==> src/rtl/jtcop_paldma_if.sv <==
// Palette DMA bus: CPU palette buffer read port plus video palette RAM write port.
// The DMA engine is the master; the two RAMs sit on the slave side.
interface jtcop_paldma_if #(
  parameter int unsigned AW = 10
);
  logic [AW-1:0] src_addr;
  logic [15:0]   src_dout;
  logic [AW-1:0] pal_addr;
  logic [15:0]   pal_dout;
  logic [1:0]    pal_we;

  modport master (
    output src_addr,
    input  src_dout,
    output pal_addr,
    output pal_dout,
    output pal_we
  );

  modport slave (
    input  src_addr,
    output src_dout,
    input  pal_addr,
    input  pal_dout,
    input  pal_we
  );
endinterface

==> src/rtl/jtcop_paldma.sv <==
// Palette DMA writer: copies the CPU palette buffer into the video palette RAM,
// one word per clock, only while vertical blanking is active (LVBL low).
module jtcop_paldma #(
  parameter int unsigned AW = 10
) (
  input  logic              clk,
  input  logic              rst,
  input  logic              LVBL,
  input  logic              dma_req,
  jtcop_paldma_if.master    bus,
  output logic              busy,
  output logic              done
);

  localparam logic [1:0] IDLE    = 2'd0;
  localparam logic [1:0] WAIT_VB = 2'd1;
  localparam logic [1:0] COPY    = 2'd2;

  logic [1:0]    state;
  logic [AW:0]   rd_cnt;
  logic          pending;
  logic          we_q;
  logic [AW-1:0] addr_q;
  logic [15:0]   dout_q;

  logic          issue;
  logic          finish;
  logic          restart;

  // rd_cnt[AW] marks that every word has been issued; no second pass.
  assign issue   = (state == COPY) && !LVBL && !rd_cnt[AW];
  assign finish  = (state == COPY) && rd_cnt[AW];
  assign restart = pending || dma_req;

  // Source data arrives one clock after the address, i.e. in the write
  // cycle itself, so the write data is passed through and held afterwards.
  assign bus.src_addr = rd_cnt[AW-1:0];
  assign bus.pal_addr = addr_q;
  assign bus.pal_dout = we_q ? bus.src_dout : dout_q;
  assign bus.pal_we   = {2{we_q}};

  always_ff @(posedge clk) begin
    if (rst) begin
      state   <= IDLE;
      rd_cnt  <= '0;
      pending <= 1'b0;
      busy    <= 1'b0;
      done    <= 1'b0;
      we_q    <= 1'b0;
      addr_q  <= '0;
      dout_q  <= '0;
    end else begin
      done <= 1'b0;
      we_q <= issue;

      if (issue) begin
        addr_q <= rd_cnt[AW-1:0];
        rd_cnt <= rd_cnt + 1'b1;
      end

      if (we_q) begin
        dout_q <= bus.src_dout;
      end

      if (busy && dma_req) begin
        pending <= 1'b1;
      end

      case (state)
        IDLE: begin
          if (dma_req) begin
            state  <= WAIT_VB;
            rd_cnt <= '0;
            busy   <= 1'b1;
          end
        end

        WAIT_VB: begin
          if (!LVBL) begin
            state <= COPY;
          end
        end

        COPY: begin
          if (finish) begin
            done    <= 1'b1;
            pending <= 1'b0;
            // A request collected during (or coinciding with) the last
            // write chains straight into the next transfer.
            if (restart) begin
              state  <= WAIT_VB;
              rd_cnt <= '0;
            end else begin
              state <= IDLE;
              busy  <= 1'b0;
            end
          end else if (LVBL && !we_q) begin
            state <= WAIT_VB;
          end
        end

        default: begin
          state <= IDLE;
        end
      endcase
    end
  end

endmodule
==> src/flat_wrapper.sv <==
// flat-port wrapper written by rule: the top's interface ports become plain ports
module jtcop_paldma_flat 
#(
  parameter int unsigned AW = 10
)
  (clk, rst, LVBL, dma_req, busy, done, bus_src_addr, bus_src_dout, bus_pal_addr, bus_pal_dout, bus_pal_we);
  jtcop_paldma_if #(.AW(AW)) bus_i ();
  input  logic clk;
  input  logic rst;
  input  logic LVBL;
  input  logic dma_req;
  output logic busy;
  output logic done;
  output wire logic [$bits(bus_i.src_addr)-1:0] bus_src_addr;
  input wire logic [$bits(bus_i.src_dout)-1:0] bus_src_dout;
  output wire logic [$bits(bus_i.pal_addr)-1:0] bus_pal_addr;
  output wire logic [$bits(bus_i.pal_dout)-1:0] bus_pal_dout;
  output wire logic [$bits(bus_i.pal_we)-1:0] bus_pal_we;
  assign bus_src_addr = bus_i.src_addr;
  assign bus_i.src_dout = bus_src_dout;
  assign bus_pal_addr = bus_i.pal_addr;
  assign bus_pal_dout = bus_i.pal_dout;
  assign bus_pal_we = bus_i.pal_we;
  jtcop_paldma #(.AW(AW)) u_core (.clk(clk), .rst(rst), .LVBL(LVBL), .dma_req(dma_req), .bus(bus_i), .busy(busy), .done(done));
endmodule
==> config.mk <==
export PLATFORM = asap7
export DESIGN_NAME = jtcop_paldma_flat
export DESIGN_NICKNAME = d
export VERILOG_FILES = /design/src/rtl/jtcop_paldma_if.sv /design/src/rtl/jtcop_paldma.sv /design/src/flat_wrapper.sv
export SDC_FILE = /design/constraint.sdc
export NUM_CORES = 1
export LEC_CHECK = 0
export BUFFER_PORTS_ARGS = -buffer_cell BUFx2_ASAP7_75t_R
export CORE_UTILIZATION = 23
export CORNER = TC
export CTS_CLUSTER_SIZE = 8
export DETAILED_ROUTE_END_ITERATION = 10
export SLEW_MARGIN = 20
export SYNTH_ARGS = -nofsm -noshare
export SYNTH_HDL_FRONTEND = slang
export SYNTH_SLANG_ARGS = --single-unit
==> constraint.sdc <==
# times in ps, capacitances in fF
create_clock -name clk -period 340 [get_ports clk]
set_input_delay 51 -clock clk [delete_from_list [all_inputs] [get_ports clk]]
set_output_delay 51 -clock clk [all_outputs]
set_load 2 [all_outputs]
==> asap7_excerpts/config.mk <==
# Excerpt of asap7/config.mk
# A value set with ?= is a default, which the design's own settings replace.
export DONT_USE_CELLS          = *x1p*_ASAP7* *xp*_ASAP7*
export DONT_USE_CELLS          += SDF* ICG*
export MIN_ROUTING_LAYER       ?= M2
export MIN_CLK_ROUTING_LAYER   ?= M4
export MAX_ROUTING_LAYER       ?= M7
==> asap7_excerpts/tech.lef <==
# Excerpt of asap7/lef/asap7_tech_1x_201209.lef
LAYER M1
  TYPE ROUTING ;
  DIRECTION VERTICAL ;
  PITCH 0.036 ;
  WIDTH 0.018 ;
END M1
LAYER M2
  TYPE ROUTING ;
  DIRECTION HORIZONTAL ;
  WIDTH 0.018 ;
  PITCH 0.045 0.036 ;
END M2
LAYER M3
  TYPE ROUTING ;
  DIRECTION VERTICAL ;
  PITCH 0.036 ;
  WIDTH 0.018 ;
END M3
LAYER M4
  TYPE ROUTING ;
  DIRECTION HORIZONTAL ;
  PITCH 0.048 ;
  WIDTH 0.024 ;
END M4
LAYER M5
  TYPE ROUTING ;
  DIRECTION VERTICAL ;
  PITCH 0.048 ;
  WIDTH 0.024 ;
END M5
LAYER M6
  TYPE ROUTING ;
  DIRECTION HORIZONTAL ;
  PITCH 0.064 ;
  WIDTH 0.032 ;
END M6
LAYER M7
  TYPE ROUTING ;
  DIRECTION VERTICAL ;
  PITCH 0.064 ;
  WIDTH 0.032 ;
  TYPE ROUTING ;
  DIRECTION VERTICAL ;
END M7
# Excerpt of asap7/lef/asap7sc7p5t_28_R_1x_220121a.lef
SITE asap7sc7p5t
  CLASS CORE ;
  SIZE 0.054 BY 0.270 ;
END asap7sc7p5t
==> asap7_excerpts/setRC.tcl <==
# Excerpt of asap7/setRC.tcl
# Resistance in kohm and capacitance in fF, per um of wire. Final timing uses extracted values instead.
set_layer_rc -layer M2 -resistance 4.62311E-02 -capacitance 1.84542E-01
set_layer_rc -layer M3 -resistance 3.63251E-02 -capacitance 1.53955E-01
set_layer_rc -layer M4 -resistance 2.03083E-02 -capacitance 1.89434E-01
set_layer_rc -layer M5 -resistance 1.93005E-02 -capacitance 1.71593E-01
set_layer_rc -layer M6 -resistance 1.18619E-02 -capacitance 1.76146E-01
set_layer_rc -layer M7 -resistance 1.25311E-02 -capacitance 1.47030E-01
set_wire_rc -signal -resistance 3.23151E-02 -capacitance 1.73323E-01
set_wire_rc -clock -resistance 5.13971E-02 -capacitance 1.44549E-01
==> asap7_excerpts/cells.lib <==
/* Excerpt of the cell library that the flow read, with its values unchanged. It holds, for a
   selection of cell families, the type with the most instances after synthesis of the first run.
   Some cells of the worst setup path after layout of the first run are included. Some of that
   path's arcs have their delay table, with only the index points near the path's slews and loads.
   Of an arc's conditions, only those that set its delay on the path are kept. All files have the
   units and conditions of the first. Everything else is left out. */
/* asap7/lib/NLDM/asap7sc7p5t_INVBUF_RVT_TT_nldm_220122.lib.gz */
library (asap7sc7p5t_INVBUF_RVT_TT_nldm_211120) {
  delay_model : table_lookup;
  capacitive_load_unit (1,ff);
  leakage_power_unit : "1pW";
  time_unit : "1ps";
  voltage_unit : "1V";
  nom_temperature : 25;
  nom_voltage : 0.7;
  operating_conditions (PVT_0P7V_25C) {
    process : 1;
    temperature : 25;
    voltage : 0.7;
  }
  lu_table_template (delay_template_7x7_x1) {
    variable_1 : input_net_transition;
    variable_2 : total_output_net_capacitance;
  }
  cell (BUFx10_ASAP7_75t_R) {
    area : 0.20412;
    pin (Y) {
      direction : output;
      function : "A";
      timing () {
        related_pin : "A";
        timing_sense : positive_unate;
        timing_type : combinational;
        cell_fall (delay_template_7x7_x1) {
          index_1 ("20, 40");
          index_2 ("23.04, 46.08");
          values ( \
            "35.0221, 43.5095", \
            "42.0433, 50.4936" \
          );
        }
      }
    }
    pin (A) {
      direction : input;
      capacitance : 1.20694;
      rise_capacitance : 1.20694;
      fall_capacitance : 1.20673;
    }
  }
  cell (INVx1_ASAP7_75t_R) {
    area : 0.04374;
    leakage_power () {
      value : 51.1588;
    }
    pin (Y) {
      direction : output;
      function : "!A";
    }
    pin (A) {
      direction : input;
      capacitance : 0.619928;
      rise_capacitance : 0.619928;
      fall_capacitance : 0.619647;
    }
  }
  cell (INVx2_ASAP7_75t_R) {
    area : 0.05832;
    pin (Y) {
      direction : output;
      function : "!A";
      timing () {
        related_pin : "A";
        timing_sense : negative_unate;
        timing_type : combinational;
        cell_fall (delay_template_7x7_x1) {
          index_1 ("20, 40");
          index_2 ("5.76, 11.52");
          values ( \
            "18.1067, 27.4291", \
            "24.2315, 34.7631" \
          );
        }
      }
    }
    pin (A) {
      direction : input;
      capacitance : 1.19281;
      rise_capacitance : 1.19281;
      fall_capacitance : 1.19161;
    }
  }
}
/* asap7/lib/NLDM/asap7sc7p5t_OA_RVT_TT_nldm_211120.lib.gz */
library (asap7sc7p5t_OA_RVT_TT_nldm_211120) {
  lu_table_template (delay_template_7x7_x1) {
    variable_1 : input_net_transition;
    variable_2 : total_output_net_capacitance;
  }
  cell (OAI21x1_ASAP7_75t_R) {
    area : 0.11664;
    pin (Y) {
      direction : output;
      function : "(!A1 * !A2) + (!B)";
      timing () {
        related_pin : "B";
        timing_sense : negative_unate;
        timing_type : combinational;
        when : "(!A1 * A2)";
        cell_fall (delay_template_7x7_x1) {
          index_1 ("10, 20, 40");
          index_2 ("0.72, 1.44");
          values ( \
            "9.81541, 11.8825", \
            "12.418, 15.0063", \
            "15.9785, 19.4435" \
          );
        }
      }
    }
    pin (A1) {
      direction : input;
      capacitance : 1.1124;
      rise_capacitance : 1.1124;
      fall_capacitance : 1.09705;
    }
    pin (A2) {
      direction : input;
      capacitance : 0.952497;
      rise_capacitance : 0.952497;
      fall_capacitance : 0.952422;
    }
    pin (B) {
      direction : input;
      capacitance : 1.25069;
      rise_capacitance : 1.24855;
      fall_capacitance : 1.25069;
    }
  }
}
/* asap7/lib/NLDM/asap7sc7p5t_SEQ_RVT_TT_nldm_220123.lib */
library (asap7sc7p5t_SEQ_RVT_TT_nldm_220123) {
  lu_table_template (delay_template_7x7) {
    variable_1 : input_net_transition;
    variable_2 : total_output_net_capacitance;
  }
  cell (DFFHQNx1_ASAP7_75t_R) {
    area : 0.2916;
    leakage_power () {
      value : 229.737;
    }
    pin (QN) {
      direction : output;
      function : "IQN";
      timing () {
        related_pin : "CLK";
        timing_sense : non_unate;
        timing_type : rising_edge;
        cell_rise (delay_template_7x7) {
          index_1 ("20, 40");
          index_2 ("0.72, 1.44, 2.88");
          values ( \
            "51.8696, 56.7494, 64.6866", \
            "57.2704, 62.1524, 70.0953" \
          );
        }
      }
    }
    pin (CLK) {
      direction : input;
      capacitance : 0.474736;
      rise_capacitance : 0.474467;
      fall_capacitance : 0.474736;
    }
    pin (D) {
      direction : input;
      capacitance : 0.558822;
      rise_capacitance : 0.558822;
      fall_capacitance : 0.555706;
    }
    ff (IQN,IQNN) {
      clocked_on : "CLK";
      next_state : "!D";
    }
  }
}
/* asap7/lib/NLDM/asap7sc7p5t_SIMPLE_RVT_TT_nldm_211120.lib.gz */
library (asap7sc7p5t_SIMPLE_RVT_TT_nldm_211120) {
  cell (NAND2x1_ASAP7_75t_R) {
    area : 0.08748;
    leakage_power () {
      value : 91.2355;
    }
    pin (Y) {
      direction : output;
      function : "(!A) + (!B)";
    }
    pin (A) {
      direction : input;
      capacitance : 0.990183;
      rise_capacitance : 0.990183;
      fall_capacitance : 0.953971;
    }
    pin (B) {
      direction : input;
      capacitance : 0.990331;
      rise_capacitance : 0.988843;
      fall_capacitance : 0.990331;
    }
  }
}
Use of the excerpt's cells after synthesis of the first run
{"cell": "DFFHQNx1", "n": 43, "area_um2": 12.539}
{"cell": "INVx1", "n": 29, "area_um2": 1.268}
{"cell": "NAND2x1", "n": 26, "area_um2": 2.274}
{"cell": "OAI21x1", "n": 23, "area_um2": 2.683}
{"cell": "types not in the excerpt (16)", "n": 97, "area_um2": 9.156}
{"cell": "total", "n": 218, "area_um2": 27.921}

Worst setup path after layout of the first run, arc by arc
Extracted parasitics: loads include the wires, and delays are computed at the effective capacitance, not at the whole load.
{"block": "layout_launch", "path_type": "flip-flop to output port", "launch_clk_at_ps": 56.4}
{"cell": "DFFHQNx1", "pins": "CLK -> QN", "edges": "rise -> rise", "input_wire_delay_ps": 0.0, "input_slew_ps": 25.5, "fanout": 2, "load_fF": 1.80, "cell_delay_ps": 60.2}
{"cell": "INVx2", "pins": "A -> Y", "edges": "rise -> fall", "input_wire_delay_ps": 0.1, "input_slew_ps": 28.0, "fanout": 8, "load_fF": 9.46, "cell_delay_ps": 26.1}
{"cell": "BUFx10", "pins": "A -> Y", "edges": "fall -> fall", "input_wire_delay_ps": 1.2, "input_slew_ps": 39.2, "fanout": 27, "load_fF": 28.80, "cell_delay_ps": 40.4}
{"cell": "NAND2x1", "pins": "A -> Y", "edges": "fall -> rise", "input_wire_delay_ps": 8.3, "input_slew_ps": 40.1, "fanout": 1, "load_fF": 1.36, "cell_delay_ps": 24.9}
{"cell": "OAI21x1", "pins": "B -> Y", "edges": "rise -> fall", "input_wire_delay_ps": 0.1, "input_slew_ps": 25.4, "fanout": 2, "load_fF": 1.36, "cell_delay_ps": 15.8}
{"cell": "BUFx2", "pins": "A -> Y", "edges": "fall -> fall", "input_wire_delay_ps": 0.1, "input_slew_ps": 17.9, "fanout": 1, "load_fF": 2.11, "cell_delay_ps": 24.4}
{"block": "layout_capture", "arrival_ps": 258.0, "t_required_ps": 289.0, "setup_slack_ps": 31.0}

==> results.py, run 1 <==
metrics = {
    "cts": {
        "cts-root-buf": "BUFx4",
        "ctsLongestPathBuffers": 2,
        "cts_resized": 0,
        "cts_tree": "built",
        "clkSlewWorstSetupHoldPaths_ps": 27,
        "cts_setup_buffers": 0,
        "clock-sinks": 43,
        "cts_hold_buf": 0,
        "clk_latency_ps": 57,
        "cts_max_level": 2,
        "cts_inserted_buffers": 5,
    },
    "worst_hold_path": {
        "hold_path.class": "input pin to register",
        "holdPathEnd": "u_core.state[1]$_SDFFE_PP0P_",
        "min_from": "rst",
        "hold_depth": 2,
    },
    "worst_setup_path": {
        "arrival_ps": 258,
        "end_kind": "primary output",
        "slowest_delay_ps": 60,
        "reg2reg_depth": 5,
        "r2r_slack_ps": 61,
        "crit_required_ps": 289,
        "r2r_start": "u_core.rd_cnt[0]$_SDFF_PP0_",
        "worstSetupPathType": "register to primary output",
        "cp_cell_sequence": "INVx2, BUFx10, NAND2x1, OAI21x1, BUFx2",
        "cp_max_fo": 27,
        "crit_slowest_cell": "DFFHQNx1",
        "setup.worst_path.start_class": "register",
        "r2r_end": "u_core.rd_cnt[7]$_SDFF_PP0_",
    },
    "synthesis": {
        "synth.most_common_cell": "DFFHQNx1",
        "synth_top_area_share_pct": 44.9,
        "ys_seq_area_share_pct": 44.9,
        "ys_top_cells_by_area": "DFFHQNx1 (45%), OAI21x1 (9.6%), NAND2x1 (8.1%)",
        "dominantRegCellSynth": "DFFHQNx1",
        "yosys.cell_types.count": 20,
        "synth_nets": 238,
        "netlist_instances": 218,
        "synthTopCellsByCount": "DFFHQNx1 (43), INVx1 (29), NAND2x1 (26)",
        "async_flop_share_pct": 0,
        "netlist_area_sq_um": 27.9,
        "yosys_warnings": 1,
        "synth_seq_cells": 43,
        "avgSynthCellArea_sq_um": 0.128,
        "yosysTopAreaCell": "DFFHQNx1",
    },
    "timing": {
        "worstMarginPinSlew_ps": 176,
        "fmax_mhz": 3240,
        "rsz0062_at_grt": "no",
        "period_needed_ps": 309,
        "period_share_pct": 90.9,
        "slew_viol_final": 0,
        "tns_ps": 0,
        "setup_viol_count_final": 0,
        "slew_headroom_pct": 44.9,
        "hold_viol_final": 0,
        "fin_skew_ps": 3.63,
    },
    "routing": {
        "route.m3.wl_um": 216,
        "drt_iter0_markers": 10,
        "drc": 0,
        "dr_wl_m4_um": 69,
        "vias": 1899,
        "drtPass1Iterations": 4,
        "m2_length_um": 204,
        "ant_nets": 0,
        "via_per_inst": 5.55,
        "wl_per_cell_um": 1.48,
        "drt-total-wl_um": 506,
    },
    "finish": {
        "diodes": 0,
        "fill_cells": 555,
        "syn_to_final_growth_pct": 22.1,
        "final_nets": 282,
        "drive_gt1_share_pct": 43.5,
    },
    "power": {
        "total_power_uw": 284,
        "leakagePower_uw": 0.0341,
        "power_frac_seq_pct": 54.4,
        "internal-power_uw": 221,
        "combinationalPowerShare_pct": 8.1,
        "swShare_pct": 22.3,
        "power_density_mw_per_mm2": 8330,
        "p_switching_uw": 63.4,
        "vdd_drop_max_mv": 4.05,
        "clockPowerShare_pct": 37.5,
    },
    "floorplan": {
        "core_sq_um": 118,
        "start_util_pct": 23.6,
        "io_pins": 60,
        "dieArea_sq_um": 169,
        "die_y_um": 13.0,
        "placementRows": 40,
        "die_x_um": 13.0,
    },
    "global_route": {
        "use_m3_pct": 6.70,
        "grt_usage_pct": 3.72,
        "grt_max_degree": 31,
        "grt-ovfl-total": 0,
        "busiest_layer": "M2",
        "first_global_vias": 1811,
        "gr-usage-m4_pct": 2.42,
        "grt_pass1_wl_um": 815,
        "grtUsagem2_pct": 8.35,
    },
    "outcome": {
        "status": "finished clean",
    },
    "place": {
        "routabilityCongestion": 0.509,
        "placement.io_buffers": 59,
        "hpwl_um": 383,
    },
    "run": {
        "drv_cap": 0,
    },
}
power by group through the flow:
stage	clock network, uW	registers (uW)	logic, uW
after floorplan	0	160	15.4
after global routing	113	154	24.5
after global placement	0	161	23.3
after CTS	109	154	23.4
final	107	154	23.0
after detailed placement	0	161	23.3
placed cells by master (no fill, tap or decap):
master	count
INVx2	1
INVx1	28
INVx3	1
OR3x1	5
BUFx24	1
BUFx4	5
AOI21x1	2
BUFx10	1
DFFHQNx1	43
OR4x1	5
OA21x2	3
OR5x1	2
BUFx3	1
NAND2x1	26
XNOR2x2	2
BUFx2	59
AND2x2	20
OR2x2	4
OA211x2	16
OAI21x1	23
AND4x1	1
NOR2x1	1
AO21x1	5
AOI221x1	1
AND3x1	6
kinds of logic after synthesis:
family | after synthesis | share of synthesized area [%]
flip-flops | 43 | 44.9
XOR/XNOR | 2 | 1.15
buffers and inverters | 53 | 11.0
AND/OR/NAND/NOR | 70 | 22.5
AO/OA/AOI/OAI | 50 | 20.5
stage by stage:
step	cells	hold WS, ps	cell area, sq um	util [%]	worst slack, ps
4_1_cts	342	8.83	34.1	28.8	33.1
2_1_floorplan	218	45.7	27.9	-	86.5
5_1_grt	342	8.30	34.1	28.8	19.1
3_5_place_dp	335	66.7	33.1	27.9	61.4
3_3_place_gp	335	66.4	33.1	27.9	63.1
6_report	342	8.35	34.1	28.8	31.0
how the worst max path moves through the flow:
stage	from	to	slack, ps	depth (start not counted)
5_1_grt	u_core.we_q$_SDFF_PP0_	bus_pal_dout[0]	19	5
2_1_floorplan	u_core.rd_cnt[0]$_SDFF_PP0_	u_core.rd_cnt[4]$_SDFF_PP0_	86	6
4_1_cts	u_core.we_q$_SDFF_PP0_	bus_pal_dout[0]	33	5
6_report	u_core.we_q$_SDFF_PP0_	bus_pal_dout[1]	31	5
3_3_place_gp	u_core.rd_cnt[0]$_SDFF_PP0_	u_core.rd_cnt[7]$_SDFF_PP0_	63	5
3_5_place_dp	u_core.rd_cnt[0]$_SDFF_PP0_	u_core.rd_cnt[7]$_SDFF_PP0_	61	5
layout make-up:
| class | instances | area (sq um) | share of cell area (%) |
|---|---|---|---|
| clock buffers | 6 | 0.948 | 2.78 |
| well taps | 80 | 2.33 | 6.84 |
| repair buffers | 61 | 4.59 | 13.5 |
| multi-input cells | 122 | 12.3 | 36.1 |
| flip-flops and latches | 43 | 12.5 | 36.8 |
| inverters | 29 | 1.28 | 3.76 |
| clock inverters | 1 | 0.0729 | 0.214 |
routing by layer:
metal | up-vias | share of wire, %
M2 | 976 | 40
M4 | 25 | 14
M1 | 784 | -
M5 | 0 | 3.0
M3 | 114 | 43
M6 | 0 | 0
M7 | - | 0
sequential cells by signal, summed over array words and instances (netlist names):
signal	cells
u_core.rd_cnt	11
u_core.dout_q	16
u_core.we_q	1
u_core.pending	1
u_core.state	2
u_core.busy	1
u_core.bus.pal_addr	10
u_core.done	1
critical path: cells and delay by family, from the launching register on:
family / cells / cell delay [ps]
simple gates: 1 / 25
compound gates: 1 / 16
flops: 1 / 60
buf+inv: 3 / 91
No activity file was read; power rests on OpenSTA's default activity.
==> run 2: changes to the inputs <==
--- a/config.mk
+++ b/config.mk
@@ -6,10 +6,12 @@
 export NUM_CORES = 1
 export LEC_CHECK = 0
 export BUFFER_PORTS_ARGS = -buffer_cell BUFx2_ASAP7_75t_R
-export CORE_UTILIZATION = 23
+export CAP_MARGIN = 20
+export CORE_UTILIZATION = 53
 export CORNER = TC
 export CTS_CLUSTER_SIZE = 8
 export DETAILED_ROUTE_END_ITERATION = 10
+export PLACE_DENSITY = 0.81
 export SLEW_MARGIN = 20
 export SYNTH_ARGS = -nofsm -noshare
 export SYNTH_HDL_FRONTEND = slang
==> results.py, run 2 (synthesized netlist as in run 1, its figures left out) <==
metrics = {
    "power": {
        "vdd_drop_max_mv": 1.77,
        "combinationalPowerShare_pct": 9.1,
        "total_power_uw": 252,
        "clockPowerShare_pct": 29.7,
        "power_density_mw_per_mm2": 7640,
        "leakagePower_uw": 0.0334,
        "swShare_pct": 23.9,
        "power_frac_seq_pct": 61.2,
        "p_switching_uw": 60.0,
        "internal-power_uw": 192,
    },
    "place": {
        "hpwl_um": 347,
        "postPlaceCellArea_sq_um": 32.3,
        "routabilityCongestion": 0.491,
        "placement.io_buffers": 59,
    },
    "finish": {
        "multiInputGateArea_sq_um": 12.3,
        "fill_cells": 274,
        "finish.instance_area_sq_um": 33.0,
        "final_nets": 283,
        "mostFrequentLayoutCells": "BUFx2 (65), DFFHQNx1 (43), INVx1 (28)",
        "register_area_sq_um": 12.5,
        "final_common_cell": "BUFx2",
        "largest_reg_flops": 16,
        "final_core_util_pct": 65.4,
        "regMostFlops": "u_core.dout_q",
        "diodes": 0,
        "syn_to_final_growth_pct": 18.0,
        "drive_gt1_share_pct": 43.9,
    },
    "worst_setup_path": {
        "arrival_ps": 262,
        "end_kind": "primary output",
        "endpoint": "bus_pal_dout[14]",
        "setup.worst_path.start_class": "register",
        "r2r_end": "u_core.bus.pal_addr[0]$_SDFFE_PP0P_",
        "crit_path_start": "u_core.we_q$_SDFF_PP0_",
        "r2r_start": "u_core.state[1]$_SDFFE_PP0P_",
        "cp_max_fo": 24,
        "reg2reg_depth": 5,
        "crit_required_ps": 289,
        "worstSetupPathType": "register to primary output",
        "r2r_slack_ps": 76,
    },
    "timing": {
        "worstMarginPinSlew_ps": 177,
        "slew_viol_final": 0,
        "hold_viol_final": 0,
        "slew_headroom_pct": 44.7,
        "fin_skew_ps": 5.10,
        "period_share_pct": 92.1,
        "setup_viol_count_final": 0,
        "fmax_mhz": 3190,
        "rsz0062_at_grt": "no",
        "tns_ps": 0,
        "period_needed_ps": 313,
    },
    "global_route": {
        "grt_max_degree": 31,
        "grt_pass1_wl_um": 743,
        "first_global_vias": 1720,
        "grt_usage_pct": 6.60,
        "grt-ovfl-total": 0,
    },
    "cts": {
        "ctsLongestPathBuffers": 2,
        "clk_latency_ps": 54,
        "clkSlewWorstSetupHoldPaths_ps": 38,
        "cts-root-buf": "BUFx2",
        "cts_hold_buf": 0,
        "cts_setup_buffers": 0,
        "cts_resized": 0,
        "cts_inserted_buffers": 5,
        "cts_max_level": 2,
        "cts_tree": "built",
        "clock-sinks": 43,
    },
    "floorplan": {
        "die_y_um": 9.26,
        "dieArea_sq_um": 85.7,
        "die_x_um": 9.26,
        "io_pins": 60,
        "core_sq_um": 50.4,
        "placementRows": 26,
        "start_util_pct": 55.4,
    },
    "worst_hold_path": {
        "hold_path.class": "input pin to register",
    },
    "routing": {
        "drc": 0,
        "wl_per_cell_um": 1.41,
        "drtPass1Iterations": 3,
        "vias": 1845,
        "drt-total-wl_um": 446,
        "via_per_inst": 5.84,
        "ant_nets": 0,
        "drt_iter0_markers": 34,
    },
    "outcome": {
        "status": "finished clean",
    },
    "run": {
        "drv_cap": 0,
    },
}
[run 2: cell count changes in the layout (fill, tap and decap cells not counted), sizes merged]
cell | before | now
INV | 30 | 29
BUF | 67 | 70
[run 2: power groups by stage]
stage | logic (uW) | registers (uW) | clock network [uW]
after floorplan | 15.4 | 160 | 0
after global placement | 22.9 | 161 | 0
after detailed placement | 23.1 | 161 | 0
after CTS | 23.1 | 154 | 75.6
after global routing | 24.1 | 154 | 79.5
final | 22.9 | 154 | 74.7
[run 2: area by class of cell]
cell class	count	share of cell area [%]
clock buffers	8	2.04
inverters	29	3.89
multi-input cells	122	37.4
flip-flops and latches	43	38.1
well taps	52	4.60
repair buffers	62	14.0
[run 2: worst max-delay path: stages, from the launching register on]
cell	delay (ps)
DFFHQNx1	64
INVx2	29
BUFx6f	41
NAND2x1	26
OAI21x1	16
BUFx2	25
[run 2: metrics by stage]
stage / hold slack [ps] / setup WS [ps] / cells
after global routing: 5.48 / 13.4 / 316
after CTS: 8.29 / 29.3 / 316
after global placement: 66.4 / 82.8 / 308
after floorplan: 45.7 / 86.5 / 218
after detailed placement: 66.6 / 77.8 / 308
final: 8.96 / 26.7 / 316
[run 2: how the worst min path moves through the flow]
stage                                  from                           end  depth (start not counted)
6_report                                rst  u_core.state[1]$_SDFFE_PP0P_                          2
5_1_grt                                 rst  u_core.state[1]$_SDFFE_PP0P_                          2
4_1_cts                                 rst  u_core.state[1]$_SDFFE_PP0P_                          2
3_5_place_dp   u_core.dout_q[11]$_SDFF_PP0_  u_core.dout_q[11]$_SDFF_PP0_                          2
3_3_place_gp    u_core.dout_q[8]$_SDFF_PP0_   u_core.dout_q[8]$_SDFF_PP0_                          2
2_1_floorplan                           rst  u_core.state[1]$_SDFFE_PP0P_                          1
[run 2: layer usage]
| metal | global-route usage (%) | routed length, um | up-vias |
|---|---|---|---|
| M7 | 0 | 0 | - |
| M6 | 0 | 0 | 0 |
| M5 | 3.06 | 26 | 0 |
| M4 | 2.46 | 25 | 37 |
| M3 | 13.0 | 206 | 85 |
| M2 | 13.8 | 187 | 936 |
| M1 | - | - | 787 |
==> run 3: changes to the inputs <==
--- a/config.mk
+++ b/config.mk
@@ -12,6 +12,7 @@
 export CTS_CLUSTER_SIZE = 8
 export DETAILED_ROUTE_END_ITERATION = 10
 export PLACE_DENSITY = 0.81
+export REMOVE_ABC_BUFFERS = 1
 export SLEW_MARGIN = 20
 export SYNTH_ARGS = -nofsm -noshare
 export SYNTH_HDL_FRONTEND = slang
==> constraint.sdc (replaced) <==
# times in ps, capacitances in fF
create_clock -name clk -period 350 [get_ports clk]
set_input_delay 52.5 -clock clk [delete_from_list [all_inputs] [get_ports clk]]
set_output_delay 52.5 -clock clk [all_outputs]
set_load 2 [all_outputs]
==> results.py, run 3 (synthesized netlist as in run 1, its figures left out) <==
metrics = {
    "outcome": {
        "status": "finished clean",
    },
    "global_route": {
        "grt_usage_pct": 6.81,
        "grt_max_degree": 34,
        "grt-ovfl-total": 0,
        "first_global_vias": 1842,
        "grt_pass1_wl_um": 766,
    },
    "finish": {
        "final_nets": 283,
        "diodes": 0,
        "drive_gt1_share_pct": 43.9,
        "finish.instance_area_sq_um": 33.0,
        "final_common_cell": "BUFx2",
        "largest_reg_flops": 16,
        "syn_to_final_growth_pct": 18.0,
        "regMostFlops": "u_core.dout_q",
        "mostFrequentLayoutCells": "BUFx2 (66), DFFHQNx1 (43), INVx1 (28)",
    },
    "cts": {
        "clk_latency_ps": 55,
        "cts-root-buf": "BUFx2",
        "cts_tree": "built",
        "cts_inserted_buffers": 5,
        "cts_setup_buffers": 0,
        "ctsLongestPathBuffers": 2,
        "cts_hold_buf": 0,
        "clock-sinks": 43,
        "cts_max_level": 2,
        "clkSlewWorstSetupHoldPaths_ps": 38,
    },
    "floorplan": {
        "io_pins": 60,
        "dieArea_sq_um": 85.7,
        "die_x_um": 9.26,
        "die_y_um": 9.26,
        "placementRows": 26,
        "start_util_pct": 55.4,
        "core_sq_um": 50.4,
    },
    "place": {
        "placement.io_buffers": 59,
        "hpwl_um": 346,
        "routabilityCongestion": 0.494,
        "dp_worst_setup_slack_ps": 71.9,
        "postPlaceCellArea_sq_um": 32.2,
    },
    "timing": {
        "worst_slack_ps": 37.7,
        "period_share_pct": 89.2,
        "slew_headroom_pct": 45.8,
        "hold_viol_final": 0,
        "slew_viol_final": 0,
        "tns_ps": 0,
        "fmax_mhz": 3200,
        "worstMarginPinSlew_ps": 173,
        "setup_viol_count_final": 0,
        "rsz0062_at_grt": "no",
        "fin_skew_ps": 5.95,
        "period_needed_ps": 312,
    },
    "power": {
        "vdd_drop_max_mv": 2.05,
        "power_density_mw_per_mm2": 7560,
        "leakagePower_uw": 0.0333,
    },
    "worst_setup_path": {
        "crit_required_ps": 298,
        "cp_cell_sequence": "INVx3, NAND2x1, OAI21x1, BUFx2",
        "reg2reg_depth": 5,
        "crit_path_start": "u_core.we_q$_SDFF_PP0_",
        "crit_slowest_cell": "DFFHQNx1",
        "cp_max_fo": 33,
        "setup.worst_path.start_class": "register",
        "end_kind": "primary output",
        "arrival_ps": 260,
        "cpLargestDelayFamily": "buffers and inverters",
        "worstSetupPathType": "register to primary output",
        "r2r_start": "u_core.rd_cnt[0]$_SDFF_PP0_",
        "slowest_delay_ps": 66,
        "path_depth": 4,
        "path_buf_inv": 2,
    },
    "worst_hold_path": {
        "hold_depth": 2,
        "min_from": "rst",
        "hold_path.class": "input pin to register",
    },
    "routing": {
        "drc": 0,
        "drtPass1Iterations": 2,
        "vias": 1895,
        "drt-total-wl_um": 461,
        "via_per_inst": 6.00,
        "ant_nets": 0,
        "drt_iter0_markers": 23,
        "wl_per_cell_um": 1.46,
    },
    "run": {
        "drv_cap": 0,
    },
}
[run 3: cell type report]
cell class	count	area [sq um]
timing repair buffer	62	4.56
tap	52	1.52
inverter	29	1.30
multi-input combinational	122	12.3
fill	305	17.5
sequential	43	12.5
clock buffer	8	0.714
[run 3: final timing paths]
path	end	slack [ps]
max	bus_pal_dout[5]	38
min	u_core.state[1]$_SDFFE_PP0P_	11
max reg2reg	u_core.rd_cnt[7]$_SDFF_PP0_	67
min reg2reg	u_core.dout_q[13]$_SDFF_PP0_	65
[run 3: report_power, final]
| part | switching, uW | total [uW] | internal [uW] |
|---|---|---|---|
| clock network | 45.2 | 77.3 | 32.1 |
| registers | 1.75 | 150 | 148 |
| logic | 11.7 | 22.2 | 10.5 |
| total | 58.7 | 249 | 190 |
[run 3: repair_timing]
item	4_1_cts	5_1_grt
endpoints found under the hold margin	0	0
resized for setup	0	1
endpoints found under the setup margin	0	1
[run 3: per-stage QoR]
stage	total power, uW	cells	hold WS (ps)	utilization, %
finish	249	316	10.5	65.4
global route	255	316	7.14	65.4
CTS	250	316	9.87	65.3
detailed placement	179	308	66.8	63.9
global placement	179	308	66.3	63.9
floorplan	170	194	47.2	-
[run 3: layer usage]
metal  vias up  GRT usage [%]  wire length [um]
M1         787              -                 -
M2         982           14.9               182
M3          95           12.9               216
M4          31           2.36                39
M5           0           3.30                23
M6           0              0                 0
M7           -              0                 0
